$ cat config.mk
export PLATFORM = asap7
export DESIGN_NAME = io_input_ctrl
export DESIGN_NICKNAME = d
export VERILOG_FILES = /design/src/rtl/io_input_ctrl.sv
export SDC_FILE = /design/constraint.sdc
export NUM_CORES = 1
export LEC_CHECK = 0
export BUFFER_PORTS_ARGS = -buffer_cell BUFx2_ASAP7_75t_R
export CAP_MARGIN = 20
export CORE_ASPECT_RATIO = 1.4
export CORE_UTILIZATION = 50
export CORNER = BC
export CTS_BUF_LIST = BUFx8_ASAP7_75t_R BUFx16f_ASAP7_75t_R
export DETAILED_ROUTE_END_ITERATION = 7
export PLACE_DENSITY = 0.76
export SLEW_MARGIN = 20
export SYNTH_ARGS = -nofsm -noshare
export SYNTH_HDL_FRONTEND = slang
export SYNTH_SLANG_ARGS = --single-unit
$ cat constraint.sdc
# times in ps, capacitances in fF
create_clock -name io_clk -period 440 [get_ports io_clk]
set_clock_uncertainty 5 [all_clocks]
set_input_delay 66 -clock io_clk [delete_from_list [all_inputs] [get_ports io_clk]]
set_output_delay 66 -clock io_clk [all_outputs]
set_load 1 [all_outputs]
$ cat src/rtl/io_input_ctrl.sv
// Switch-port synchroniser/debouncer with CPU read path; optional masked IRQ under IO_INPUT_IRQ_EN.
// Reads return one cycle after rd_en; no backpressure, every strobe is served.
module io_input_ctrl #(
  parameter int NPORTS          = 2,
  parameter int WIDTH           = 10,
  parameter int DEBOUNCE_CYCLES = 4
) (
  input  logic                      io_clk,
  input  logic                      resetn,
  input  logic [NPORTS*WIDTH-1:0]   in_port,
  input  logic [31:0]               addr,
  input  logic                      rd_en,
  input  logic                      wr_en,
  input  logic [31:0]               wr_data,
  output logic [31:0]               io_read_data,
  output logic                      rd_valid,
  output logic                      irq
);

  localparam int CW = $clog2(DEBOUNCE_CYCLES + 1);
  localparam logic [CW-1:0] CNT_MAX    = CW'(DEBOUNCE_CYCLES);
  localparam logic [5:0]    IDX_STATUS = 6'd8;
  localparam logic [5:0]    IDX_MASK   = 6'd9;

  typedef logic [NPORTS-1:0][WIDTH-1:0] port_vec_t;
  typedef logic [NPORTS-1:0][CW-1:0]    cnt_vec_t;

  port_vec_t         s1_q, s2_q;
  port_vec_t         cand_q, cand_d;
  port_vec_t         data_q, data_d;
  cnt_vec_t          cnt_q, cnt_d;
  logic [NPORTS-1:0] chg_q, chg_d;
  logic [NPORTS-1:0] commit;
  logic [NPORTS-1:0] status_clr;
  logic [NPORTS-1:0] mask_rd;
  logic [31:0]       rd_data_q, rd_data_d;
  logic              rd_valid_q;
  logic [5:0]        rd_idx;
  logic              unused_bits;

  assign rd_idx      = addr[7:2];
  assign unused_bits = ^{addr[31:8], addr[1:0], wr_en, wr_data};

  always_ff @(posedge io_clk or negedge resetn) begin
    if (!resetn) begin
      s1_q <= '0;
      s2_q <= '0;
    end else begin
      s1_q <= in_port;
      s2_q <= s1_q;
    end
  end

  // Commit decision uses pre-edge cand/cnt, so a candidate that has just
  // reached the full count still commits even if s2 moves on this edge.
  always_comb begin
    cand_d = cand_q;
    cnt_d  = cnt_q;
    data_d = data_q;
    commit = '0;
    for (int k = 0; k < NPORTS; k++) begin
      if (s2_q[k] != cand_q[k]) begin
        cand_d[k] = s2_q[k];
        cnt_d[k]  = '0;
      end else if (cnt_q[k] < CNT_MAX) begin
        cnt_d[k] = cnt_q[k] + CW'(1);
      end
      if ((cnt_q[k] == CNT_MAX) && (cand_q[k] != data_q[k])) begin
        commit[k] = 1'b1;
        data_d[k] = cand_q[k];
      end
    end
  end

  assign status_clr = {NPORTS{rd_en && (rd_idx == IDX_STATUS)}} & chg_q;

  always_comb begin
    chg_d = (chg_q & ~status_clr) | commit;
  end

  always_ff @(posedge io_clk or negedge resetn) begin
    if (!resetn) begin
      cand_q <= '0;
      cnt_q  <= '0;
      data_q <= '0;
      chg_q  <= '0;
    end else begin
      cand_q <= cand_d;
      cnt_q  <= cnt_d;
      data_q <= data_d;
      chg_q  <= chg_d;
    end
  end

`ifdef IO_INPUT_IRQ_EN
  logic [NPORTS-1:0] mask_q, mask_d;
  logic              irq_q;

  always_comb begin
    mask_d = mask_q;
    if (wr_en && (rd_idx == IDX_MASK)) begin
      mask_d = wr_data[NPORTS-1:0];
    end
  end

  always_ff @(posedge io_clk or negedge resetn) begin
    if (!resetn) begin
      mask_q <= '0;
      irq_q  <= 1'b0;
    end else begin
      mask_q <= mask_d;
      irq_q  <= |(chg_q & mask_q);
    end
  end

  assign mask_rd = mask_q;
  assign irq     = irq_q;
`else
  assign mask_rd = '0;
  assign irq     = 1'b0;
`endif

  always_comb begin
    rd_data_d = rd_data_q;
    if (rd_en) begin
      rd_data_d = '0;
      for (int k = 0; k < NPORTS; k++) begin
        if (rd_idx == 6'(k)) begin
          rd_data_d[WIDTH-1:0] = data_q[k];
        end
      end
      if (rd_idx == IDX_STATUS) begin
        rd_data_d[NPORTS-1:0] = chg_q;
      end
      if (rd_idx == IDX_MASK) begin
        rd_data_d[NPORTS-1:0] = mask_rd;
      end
    end
  end

  always_ff @(posedge io_clk or negedge resetn) begin
    if (!resetn) begin
      rd_data_q  <= '0;
      rd_valid_q <= 1'b0;
    end else begin
      rd_data_q  <= rd_data_d;
      rd_valid_q <= rd_en;
    end
  end

  assign io_read_data = rd_data_q;
  assign rd_valid     = rd_valid_q;

endmodule
Word-level counts from Yosys, hierarchy flattened:

Index checks and enable logic that the tools add are counted.

* flip-flop bits (word level): 99
* bits in latches: 0
* bits in writable memories: 0
* memory bits (read-only): 0
* input bits: 88
* output and inout bits: 34
* logic and storage cells: 46
* memories: 0

* add/subtract/negate cells: 2
* $mul: 0
* divide/modulo/power cells: 0
* $lt $le $gt $ge: 2
* equal/unequal tests: 9
* shift-type cells: 0
* mux-type cells: 10
* bitwise gates (word level): 4
* reduce and logical (&&, ||, !) cells: 6

Operator list (number)
* 10-bit inequality test: 4
* 10-bit 2-to-1 mux: 2
* 6-bit by 4-bit == test with 1-bit output (second input constant): 2
* 3-bit 2-to-1 mux: 4
* 3-bit by 1-bit adder with 3-bit output (second input constant): 2
* 3-bit == test (second input constant): 2
* 6-bit by 1-bit == test with 1-bit output (second input constant): 1
* 6-bit logical NOT: 1
* 3-bit less-than comparator (second input constant): 2
* 2-bit bitwise AND: 2
* 2-bit 2-to-1 mux: 2
* 2-bit nonzero test: 2
* 1-bit logical AND: 3
* 1-bit 2-to-1 mux: 2
* 2-bit NOT: 1
* 2-bit bitwise OR: 1

Longest topological paths before layout:

Gate-level depths: netlist (run 1).

* depth in word-level cells: 6
* gate-level depth with buffers: 6

Worst setup path before layout (run 1):

OpenSTA, ideal clock, no wires.

* kind: input to register
* start: in addr[7]
* end: reg rd_data_q[0] (netlist: io_read_data[0])
* setup time: 15.4 ps
* data arrival time: 182.4 ps
* required time: 419.6 ps
* slack: 237.2 ps
* stages on the path: 5
* path through: OR4x1 > OR3x1 > BUFx2 > OA221x2 > AOI22x1

* word-level cells in the longest chain between the ends: 5
* elaborated cells between the ends (all ways): 8
* those cells by class: eq/ne (3); mux (4); reduce/logical (1)

Ends and longest elaborated chain
* start: declaration: RTL line 11 `input logic [31:0] addr,`
* 6-bit logical NOT: RTL line 128 `if (rd_idx == 6'(k)) begin`
* 10-bit 2-to-1 mux (2 in a row): RTL line 128
* 2-bit 2-to-1 mux: RTL line 132 `if (rd_idx == IDX_STATUS) begin`
* 2-bit 2-to-1 mux *: RTL line 135 `if (rd_idx == IDX_MASK) begin`
* end signal: assignment: RTL line 146 `rd_data_q <= rd_data_d;`
* end: declaration: RTL line 36 `logic [31:0] rd_data_q, rd_data_d;`

Every way passes the cells marked *; elsewhere a longest branch is shown, timed or not.
A chain may end at the register's enable or synchronous reset.

Final worst setup path (run 1):

* start: reg data_q[14] (netlist bit)
* end: reg chg_q[1]

* word-level cells in the longest chain between the ends: 4

Ends and longest elaborated chain
* start: declaration: RTL line 30 `port_vec_t data_q, data_d;`
* start signal: assignment: RTL line 90 `data_q <= data_d;`
* 10-bit inequality test: RTL line 68 `if ((cnt_q[k] == CNT_MAX) && (cand_q[k] != data_q[k])) begin`
* 1-bit logical AND: RTL line 68
* 1-bit 2-to-1 mux: RTL line 68
* 2-bit bitwise OR: RTL line 78 `chg_d = (chg_q & ~status_clr) | commit;`
* via chg_d[1]: RTL line 32 `logic [NPORTS-1:0] chg_q, chg_d;`
* end signal: assignment: RTL line 91 `chg_q <= chg_d;`
* end: declaration: RTL line 32

The timed path passes the listed nets, and every way through them passes these cells.

==> results.md, run 1 <==
* Clk buf depth at 2
* Cts repair resizes at 0
* Hold Path Class: in -> reg
* R2R cell count at 4
* Sink Count at 99
* Nets at 620
* CTS buffer count at 9
* Crit path largest cell delay at 59 ps
* CP Capture Type: flop
* Hold Path Stages at 1
* Cell row count at 50
* Worst EP required at 472 ps
* Hpwl dp at 700.4 um
* Rel. slew slack at 20.57%
* Part of the cycle the worst path needs at 47.48%
* Placed cell areas at 74.42 sq um
* Setup TNS at 0 ps
* Core ar. at 130.5 sq um
* Worst-path clk slew at 15 ps
* RSZ-0062 raised after global routing: false
* Die area at 182.9 sq um
* Layout cell share with drive strength beyond 1 at 24.21%
* Final Util at 58.96%
* Avg Cell Area, Syn at 0.1662 sq um
* Worst path buffer plus inverter count at 0
* Hold buffers post-CTS at 0
* Power per cell area at 7266 nW/um^2
* Io pins at 122
* Status: finished, final reports clean
* Initial DRC count at 100
* Pre-CTS setup slack at 201.4 ps
* H-tree levels at 3
* Port buffer count at 39
* CTS tree: done
* Total gr overflow at 0
* FFs w/ async S/R, synth at 100.0%
* GPL Wtd Cong at 0.5650
* Area contributors post-synth: DFFASRHQNx1 57%, XNOR2x2 6.3%, INVx1 4.9%, XOR2x2 3.6%, BUFx2 3.5%
* Crit path depth at 4
* Ys flop type: DFFASRHQNx1
* Vias in the first global route at 3577
* Finish-stage setup viols at 0
* Clock Latency Late Sink at 42 ps
* #FFs+latches synth at 99
* CP cell instances: XOR2x2, OR4x1, OR3x1, AO22x1
* Lkg Pwr at 33.06 nW
* Worst path top cell family by delay: simple AND/OR/NAND/NOR gates
* Final Non-Filler Cells at 637
* Via count at 3610
* Post-DR wirelength/cell at 1.462 um
* Worst path slowest cell: OR4x1
* CTS root buffer: BUFx8
* Post-synth top area share at 56.75%
* Die width at 11.72 um
* Startpoint types: flop
* Setup ws final at 231.1 ps
* Initial Util at 50.68%
* Die Height at 15.61 um
* Largest net degree at the start of global routing at 100
* Cell taking the most area after synthesis: DFFASRHQNx1
* ANT nets after route at 0
* Max-cap violations at 0
* Most numerous cell in the Yosys netlist: DFFASRHQNx1
* Filler cells at 690
* Dpl cells at 621
* Synth Warn # at 1
* Post-CTS Setup Bufs at 0
* Drt pass-1 iters at 3
* VDD IR-drop max at 0.002648 V
* Worst slew pin tran at 254.2 ps
* Fmax achieved at 4787 MHz
* Drt drc at 0
* Setup Crit Path Kind: reg -> reg
* Post-Syn Instances at 398
* First-pass GRT wire length at 1597 um
* ANT cells at 0
* Post-synthesis cell type count at 30
* Routed WL at 931 um
* Final Instance Area at 76.94 sq um
* Number of vias per cell at 5.667
* Syn Std Cell Area at 66.14 sq um
* Crit path time final at 208.9 ps
* GR Util All Layers at 6.690%
* Slew Limit Fails at 0
* CP max FO at 13
* Data arrival time of the critical path at 241 ps
* Post-synth top cells: 99 x DFFASRHQNx1, 74 x INVx1, 32 x BUFx2, 26 x XNOR2x2, 18 x AND4x1
* Hold violation count in the final report at 0
* Post-synthesis sequential area ratio at 56.75%
* Area Overhead vs Synth at 16.34%
## power breakdown
part | internal [mW] | switching (mW)
Combinational | 0.0269 | 0.0316
Clock | 0.113 | 0.123
Sequential | 0.255 | 0.0102
## per-layer routing
layer  wire [um]  track usage, %  vias up
M7             0               0        -
M6             0               0        0
M5            28           2.207        0
M4            75           2.842       28
M3           509           14.66      135
M2           317           12.94     2030
M1             -               -     1417
## flip-flops by register name, summed over array words and instances (netlist names)
signal / flops
cnt_q: 6
s2_q: 20
rd_valid: 1
chg_q: 2
io_read_data: 10
data_q: 20
cand_q: 20
s1_q: 20
## logic make-up (layout without fill, tap and decap cells)
| family | count (synthesis) | after routing | synth area share, % |
|---|---|---|---|
| compound gates | 58 | 58 | 11.29 |
| xor+xnor | 42 | 42 | 10.21 |
| other cells | 2 | 122 | 0.1323 |
| simple gates | 86 | 86 | 12.39 |
| buf+inv | 111 | 130 | 9.237 |
| flops | 99 | 99 | 56.75 |
## cell type report
| class | instances | area (sq um) | share of cell area [%] |
|---|---|---|---|
| sequential | 99 | 37.53 | 48.78 |
| multi-input combinational | 186 | 22.41 | 29.13 |
| tie | 122 | 5.336 | 6.936 |
| inverter | 74 | 3.237 | 4.207 |
| timing repair buffer | 40 | 2.989 | 3.885 |
| tap | 100 | 2.916 | 3.790 |
| clock buffer | 10 | 1.750 | 2.274 |
| clock inverter | 6 | 0.7727 | 1.004 |
## worst register-to-register path: stages, from the launching register on
cell         delay (ps)
DFFASRHQNx1          58
XOR2x2               28
OR4x1                59
OR3x1                35
AO22x1               19
## through the flow
stage | total power [mW] | hold WS [ps]
3_3_place_gp | 0.3278 | 25.96
2_1_floorplan | 0.3149 | 25.83
4_1_cts | 0.5610 | 15.73
3_5_place_dp | 0.3290 | 26.15
5_1_grt | 0.5762 | 14.10
6_report | 0.5591 | 16.43
## layout by cell type (no fill, tap or decap), drive strengths merged
| cell | synthesis | final |
|---|---|---|
| AND2 | 10 | 10 |
| AND3 | 10 | 10 |
| AND4 | 18 | 18 |
| AO21 | 2 | 2 |
| AO22 | 2 | 2 |
| AOI21 | 8 | 8 |
| AOI22 | 14 | 14 |
| BUF | 37 | 50 |
| CKINVDC | 0 | 1 |
| DFFASRHQN | 99 | 99 |
| INV | 74 | 79 |
| NAND2 | 16 | 16 |
| NOR2 | 3 | 3 |
| OA21 | 10 | 10 |
| OA211 | 6 | 6 |
| OA221 | 2 | 2 |
| OAI21 | 6 | 6 |
| OAI22 | 8 | 8 |
| OR3 | 8 | 8 |
| OR4 | 21 | 21 |
| TIEHI | 1 | 99 |
| TIELO | 1 | 23 |
| XNOR2 | 26 | 26 |
| XOR2 | 16 | 16 |
## final timing paths
kind | from | endpoint | slack [ps]
max in group asynchronous | resetn | io_read_data[8] | 323
hold / removal | in_port[12] | s1_q[12] | 16
hold reg to reg | s1_q[7] | s2_q[7] | 25
min in group asynchronous | resetn | data_q[9] | 29
setup / recovery | data_q[14] | chg_q[1] | 231
setup reg to reg | data_q[14] | chg_q[1] | 231
(Power assumes the default switching activity.)
==> run 2, diff against run 1 <==
Settings changed: ABC_AREA from default to 1, PLACE_DENSITY 0.76 to 0.78.
Clock period 440 ps to 190 ps, I/O delays scaled along.
==> results.md, run 2 <==
* Largest net degree at the start of global routing at 31 (-69%)
* CP max FO at 4 (-9)
* Die area at 190.6 sq um (+4.2%)
* Routed WL at 996 um (+7.0%)
* Post-synth top cells: 99 x DFFASRHQNx1, 99 x INVx1, 41 x NAND2x2, 28 x BUFx2, 26 x OAI21x1
* CTS buffer count at 9 (unchanged)
* VDD IR-drop max at 0.005704 V (+120%)
* Drt drc at 0 (unchanged)
* Setup Crit Path Kind: reg -> reg
* FFs w/ async S/R, synth at 100.0% (unchanged)
* Number of vias per cell at 5.184 (-8.5%)
* Die Height at 15.94 um (+2.1%)
* Part of the cycle the worst path needs at 97.34% (+50 points)
* Hpwl dp at 768.8 um (+9.8%)
* RSZ-0062 raised after global routing: false
* Data arrival time of the critical path at 207 ps (-34 ps)
* Power per cell area at 15830 nW/um^2 (+120%)
* H-tree levels at 3 (unchanged)
* Syn Std Cell Area at 69.42 sq um (+5.0%)
* Ys flop type: DFFASRHQNx1
* Cell internal pwr at 967.4 uW (+150%)
* CTS root buffer: BUFx8
* Multi-input logic area at 24.84 sq um (+11%)
* Crit path time final at 184.9 ps (-23.96 ps)
* Vias in the first global route at 3894 (+8.9%)
* GPL Wtd Cong at 0.5159 (-8.7%)
* GR Util All Layers at 7.035% (+0.34 points)
* Total gr overflow at 0 (unchanged)
* Max-cap violations at 0 (unchanged)
* CP Capture Type: flop
* Sw Ratio at 29.14% (-0.30 points)
* Reg power frac at 45.7% (-1.7 points)
* Status: finished, final reports clean
* Worst-path clk slew at 17 ps (about the same)
* #FFs+latches synth at 99 (unchanged)
* Core ar. at 136.1 sq um (+4.3%)
* Initial DRC count at 83 (-17%)
* Layout cell share with drive strength beyond 1 at 34.69% (+10 points)
* First-pass GRT wire length at 1689 um (+5.8%)
* Post-synthesis sequential area ratio at 54.06% (-2.7 points)
* Sequential cell area at 37.53 sq um (unchanged)
* Hold Path Class: in -> reg
* Io pins at 122 (unchanged)
* Via count at 3831 (+6.1%)
* Post-synthesis cell type count at 28 (-6.7%)
* Rel. slew slack at 73.67% (+53 points)
* Setup TNS at 0 ps (unchanged)
* Drt pass-1 iters at 5 (+2)
* Lkg Pwr at 40.66 nW (+23%)
* Hold violation count in the final report at 0 (unchanged)
* Worst EP required at 212 ps (-260 ps)
* Clock Latency Late Sink at 43 ps (about the same)
* Clk pwr share at 40.5% (-1.6 points)
* Fmax achieved at 5407 MHz (+13%)
* Avg Cell Area, Syn at 0.1645 sq um (-1.0%)
* Leading cell types in the layout, fill and taps excluded: 99 x INVx1, 99 x DFFASRHQNx1, 99 x TIEHIx1
* Post-synth top area share at 54.06% (-2.7 points)
* Port buffer count at 39 (unchanged)
* Nets at 720 (+16%)
* Area Overhead vs Synth at 24.22%
* Initial Util at 51.01% (+0.33 points)
* ANT nets after route at 0 (unchanged)
* Cts repair resizes at 0 (unchanged)
* ANT cells at 0 (unchanged)
* Sink Count at 99 (unchanged)
* Cell row count at 51 (+2.0%)
* Post-Syn Instances at 422 (+6.0%)
* Comb power frac at 13.8% (+3.3 points)
* Cell taking the most area after synthesis: DFFASRHQNx1
* Final Util at 63.37% (+4.4 points)
* Worst slew pin tran at 84.24 ps (-169.9 ps)
* Area contributors post-synth: DFFASRHQNx1 54%, NAND2x2 8.6%, INVx1 6.2%, OAI21x1 4.4%, XOR2x2 4.2%
* Filler cells at 648 (-6.1%)
* Clk buf depth at 2 (unchanged)
* Finish-stage setup viols at 0 (unchanged)
* Die width at 11.96 um (+2.0%)
* Post-DR wirelength/cell at 1.348 um (-7.8%)
* CTS tree: done
* Psw at 397.9 uW (+140%)
* Startpoint types: flop
* Slew Limit Fails at 0 (unchanged)
* Synth Warn # at 1 (unchanged)
-- run 2: timing repair --
action | CTS | global route
endpoints found under the hold margin | 38 | 7
setup buffers | 0 | 3
setup endpoints to repair | 0 | 7
hold buffers | 42 | 2
-- run 2: power groups by stage --
stage                     clock network (mW)  logic [mW]  registers, mW
after floorplan                            0       0.123          0.636
after global placement                     0       0.164          0.637
after detailed placement                   0       0.167          0.638
after CTS                              0.559       0.186          0.625
after global routing                   0.580       0.199          0.626
final                                  0.553       0.189          0.624
-- run 2: worst max-delay path: stages (launching register included) --
cell and delay, ps:
DFFASRHQNx1 52, XOR2x1 20, NOR2x1 10, NAND2x1 15
NOR2x1 11, AOI21x1 13, BUFx3 23, NAND2x2 10
NAND2x2 7
-- run 2: worst paths after layout --
check / startpoint / to / slack [ps] / cells after the start
max: cand_q[0] / data_q[4] / 5 / 8
min: in_port[0] / s1_q[0] / 2 / 3
max reg2reg: cand_q[0] / data_q[4] / 5 / 8
min reg2reg: s1_q[9] / s2_q[9] / 22 / 1
max in group asynchronous: resetn / data_q[9] / 109 / 4
min in group asynchronous: resetn / s2_q[10] / 11 / 3
-- run 2: routing by layer --
| metal | up-vias | global-route usage (%) | wire, um |
|---|---|---|---|
| M7 | - | 0 | 0 |
| M6 | 0 | 0 | 0 |
| M5 | 0 | 2.266 | 33 |
| M4 | 34 | 3.174 | 86 |
| M3 | 170 | 15.33 | 552 |
| M2 | 2118 | 13.58 | 323 |
| M1 | 1509 | - | - |
-- run 2: through the flow --
| stage | std cells | cell area (sq um) | power [mW] | setup slack [ps] | hold slack [ps] |
|---|---|---|---|---|---|
| after floorplan | 542 | 74.66 | 0.7596 | 14.42 | 6.597 |
| after global placement | 676 | 80.39 | 0.8011 | 9.833 | 24.53 |
| after detailed placement | 676 | 80.39 | 0.8049 | 7.914 | 24.61 |
| after CTS | 734 | 85.82 | 1.370 | 5.454 | 0.07543 |
| after global routing | 739 | 86.23 | 1.405 | 0.02594 | 0.8544 |
| final | 739 | 86.23 | 1.365 | 5.061 | 1.946 |
-- run 2: cell type report --
type | instances | share of cell area (%)
tie | 122 | 6.189
timing repair buffer | 111 | 10.26
multi-input combinational | 190 | 28.81
tap | 102 | 3.449
clock inverter | 5 | 0.5073
sequential | 99 | 43.52
clock buffer | 11 | 2.232
inverter | 99 | 5.022
-- run 2: cells by family (layout without fill, tap and decap cells) --
| family | Yosys count | after routing | synth area share [%] |
|---|---|---|---|
| and+or+nand+nor | 101 | 101 | 18.04 |
| xor gates and xnor gates | 39 | 39 | 9.095 |
| buffers and inverters | 131 | 226 | 10.02 |
| AOI/OAI and AO/OA | 50 | 50 | 8.654 |
| other | 2 | 122 | 0.1260 |
| DFF | 99 | 99 | 54.06 |
==> run 3, diff against run 2 <==
Settings changed: CELL_PAD_IN_SITES_DETAIL_PLACEMENT from default to 0, CELL_PAD_IN_SITES_GLOBAL_PLACEMENT from default to 1, CORE_ASPECT_RATIO 1.4 to default, CORE_UTILIZATION 50 to 40, PLACE_DENSITY 0.78 to default, PLACE_DENSITY_LB_ADDON from default to 0.1.
==> results.md, run 3 (same netlist as run 2, synthesis figures left out) <==
* Clock Latency Late Sink at 43 ps (about the same)
* CP endpoint: data_q[8]
* Routed WL at 1019 um (+2.3%)
* Initial DRC count at 55 (-34%)
* Max-cap violations at 0 (unchanged)
* Fmax achieved at 5459 MHz (+0.96%)
* Power per cell area at 16000 nW/um^2 (+1.1%)
* Hold violation count in the final report at 0 (unchanged)
* Slew Limit Fails at 0 (unchanged)
* Reg2reg start: cand_q[1]
* ANT cells at 0 (unchanged)
* Sequential cell area at 37.53 sq um (unchanged)
* Setup Crit Path Kind: reg -> reg
* Hpwl dp at 764.7 um (-0.53%)
* Worst EP required at 212 ps (about the same)
* CP Capture Type: flop
* Clk buf depth at 2 (unchanged)
* Leading cell types in the layout, fill and taps excluded: 99 x INVx1, 99 x DFFASRHQNx1, 99 x TIEHIx1
* Worst r2r dst: data_q[8]
* H-tree levels at 3 (unchanged)
* Via count at 3801 (-0.78%)
* Status: finished, final reports clean
* Lkg Pwr at 40.52 nW (-0.33%)
* RSZ-0062 raised after global routing: false
* Data arrival time of the critical path at 206 ps (-2 ps)
* GPL Wtd Cong at 0.5192 (+0.64%)
* Filler cells at 945 (+46%)
* Total gr overflow at 0 (unchanged)
* CTS root buffer: BUFx8
* Crit path depth at 8 (unchanged)
* Crit path time final at 183.2 ps (-1.755 ps)
* CP max FO at 10 (+6)
* Initial Util at 40.82% (-10 points)
* Rel. slew slack at 76.42% (+2.7 points)
* Cell row count at 48 (-5.9%)
* First-pass GRT wire length at 1743 um (+3.2%)
* GR Util All Layers at 5.936% (-1.1 points)
* Core ar. at 170.1 sq um (+25%)
* Port buffer count at 39 (unchanged)
* VDD IR-drop max at 0.005669 V (-0.63%)
* Crit. Startpoint: cand_q[1]
* Sink Count at 99 (unchanged)
* Largest net degree at the start of global routing at 27 (-13%)
* Setup TNS at 0 ps (unchanged)
* Worst slew pin tran at 75.45 ps (-8.793 ps)
* Startpoint types: flop
* Crit path largest cell delay at 48 ps (-4 ps)
* Worst path buffer plus inverter count at 1 (unchanged)
* Hold Path Class: in -> async
* Worst R2R Setup Slack at 7 ps (+2 ps)
* Worst-path clk slew at 16 ps (about the same)
* Drt pass-1 iters at 4 (-1)
* Setup ws final at 6.816 ps (+1.755 ps)
* Vias in the first global route at 3942 (+1.2%)
* Worst path slowest cell: DFFASRHQNx1
* Worst path top cell family by delay: simple AND/OR/NAND/NOR gates
* Post-DR wirelength/cell at 1.398 um (+3.7%)
* Post-CTS Setup Bufs at 0 (unchanged)
* Die Height at 15.17 um (-4.8%)
* Pre-CTS setup slack at 10.93 ps (+3.017 ps)
* Io pins at 122 (unchanged)
* Die width at 15.17 um (+27%)
* Drt drc at 0 (unchanged)
* R2R cell count at 8 (unchanged)
* CTS buffer count at 9 (unchanged)
* Nets at 717 (-0.42%)
* Number of vias per cell at 5.214 (+0.58%)
* Die area at 230.2 sq um (+21%)
* Area Overhead vs Synth at 23.80%
* CP cell instances: XOR2x1, NOR2x1, NAND2x1, NOR2x1, AOI21x1, BUFx10, NAND2x2, NAND2x2
* Multi-input logic area at 24.84 sq um (unchanged)
* Part of the cycle the worst path needs at 96.41% (-0.92 points)
* Finish-stage setup viols at 0 (unchanged)
* CTS tree: done
* Layout cell share with drive strength beyond 1 at 34.28% (-0.41 points)
* ANT nets after route at 0 (unchanged)
==> run 3: changes by cell type in the layout (fill, tap and decap cells not counted), sizes merged <==
cell / change
INV: -2
BUF: -2
==> run 3: worst min path at each step <==
stage / from / endpoint / slack, ps / depth (start not counted)
floorplan: resetn / cand_q[0] / 7 / 0
global placement: in_port[6] / s1_q[6] / 25 / 1
detailed placement: in_port[4] / s1_q[4] / 25 / 1
CTS: resetn / s1_q[2] / 0.9 / 2
global route: in_port[1] / s1_q[1] / 0.2 / 3
finish: resetn / s1_q[2] / 1 / 2
==> run 3: area by class of cell <==
| type | count | area share, % |
|---|---|---|
| inverter | 99 | 5.039 |
| sequential | 99 | 43.67 |
| tap | 96 | 3.258 |
| timing repair buffer | 108 | 10.16 |
| multi-input combinational | 190 | 28.91 |
| tie | 122 | 6.210 |
| clock inverter | 3 | 0.3054 |
| clock buffer | 12 | 2.443 |
==> run 3: metal layers <==
metal / wire length [um] / global-route usage (%) / vias to the layer above / part of all wire (%)
M7: 0 / 0 / - / 0
M6: 0 / 0 / 0 / 0
M5: 41 / 2.496 / 0 / 4.0
M4: 70 / 1.984 / 42 / 6.9
M3: 507 / 11.98 / 141 / 50
M2: 400 / 12.69 / 2116 / 39
M1: - / - / 1502 / -
==> run 3: report_power, final <==
group / internal, mW / switching (mW) / total [mW] / leakage (nW)
clock network: 0.295 / 0.269 / 0.564 / 2.02
registers: 0.600 / 0.0246 / 0.624 / 11.2
logic: 0.0895 / 0.0978 / 0.187 / 27.3
total: 0.984 / 0.391 / 1.38 / 40.5
==> run 3: timing repair <==
| action | 4_1_cts | 5_1_grt |
|---|---|---|
| resized for setup | 0 | 1 |
| hold endpoints to repair | 37 | 0 |
| setup endpoints to repair | 0 | 3 |
| hold buffers | 42 | 0 |
==> run 3: per-stage QoR <==
stage          utilization [%]  area (sq um)  total power [mW]  std cells  hold slack (ps)
6_report                 50.53         85.93             1.375        729           0.9640
5_1_grt                  50.53         85.93             1.425        729           0.1558
4_1_cts                  50.50         85.88             1.390        729           0.9126
3_5_place_dp             47.31         80.45            0.8065        672            24.61
3_3_place_gp             47.31         80.45            0.8051        672            24.55
2_1_floorplan                -         74.66            0.7596        542            6.597
==> run 3: worst register-to-register path: cells and delay by family, from the launching register on <==
| kind | cells | stage delay, ps |
|---|---|---|
| simple gates | 5 | 61 |
| compound gates | 1 | 11 |
| flops | 1 | 48 |
| xor+xnor | 1 | 19 |
| buf+inv | 1 | 24 |
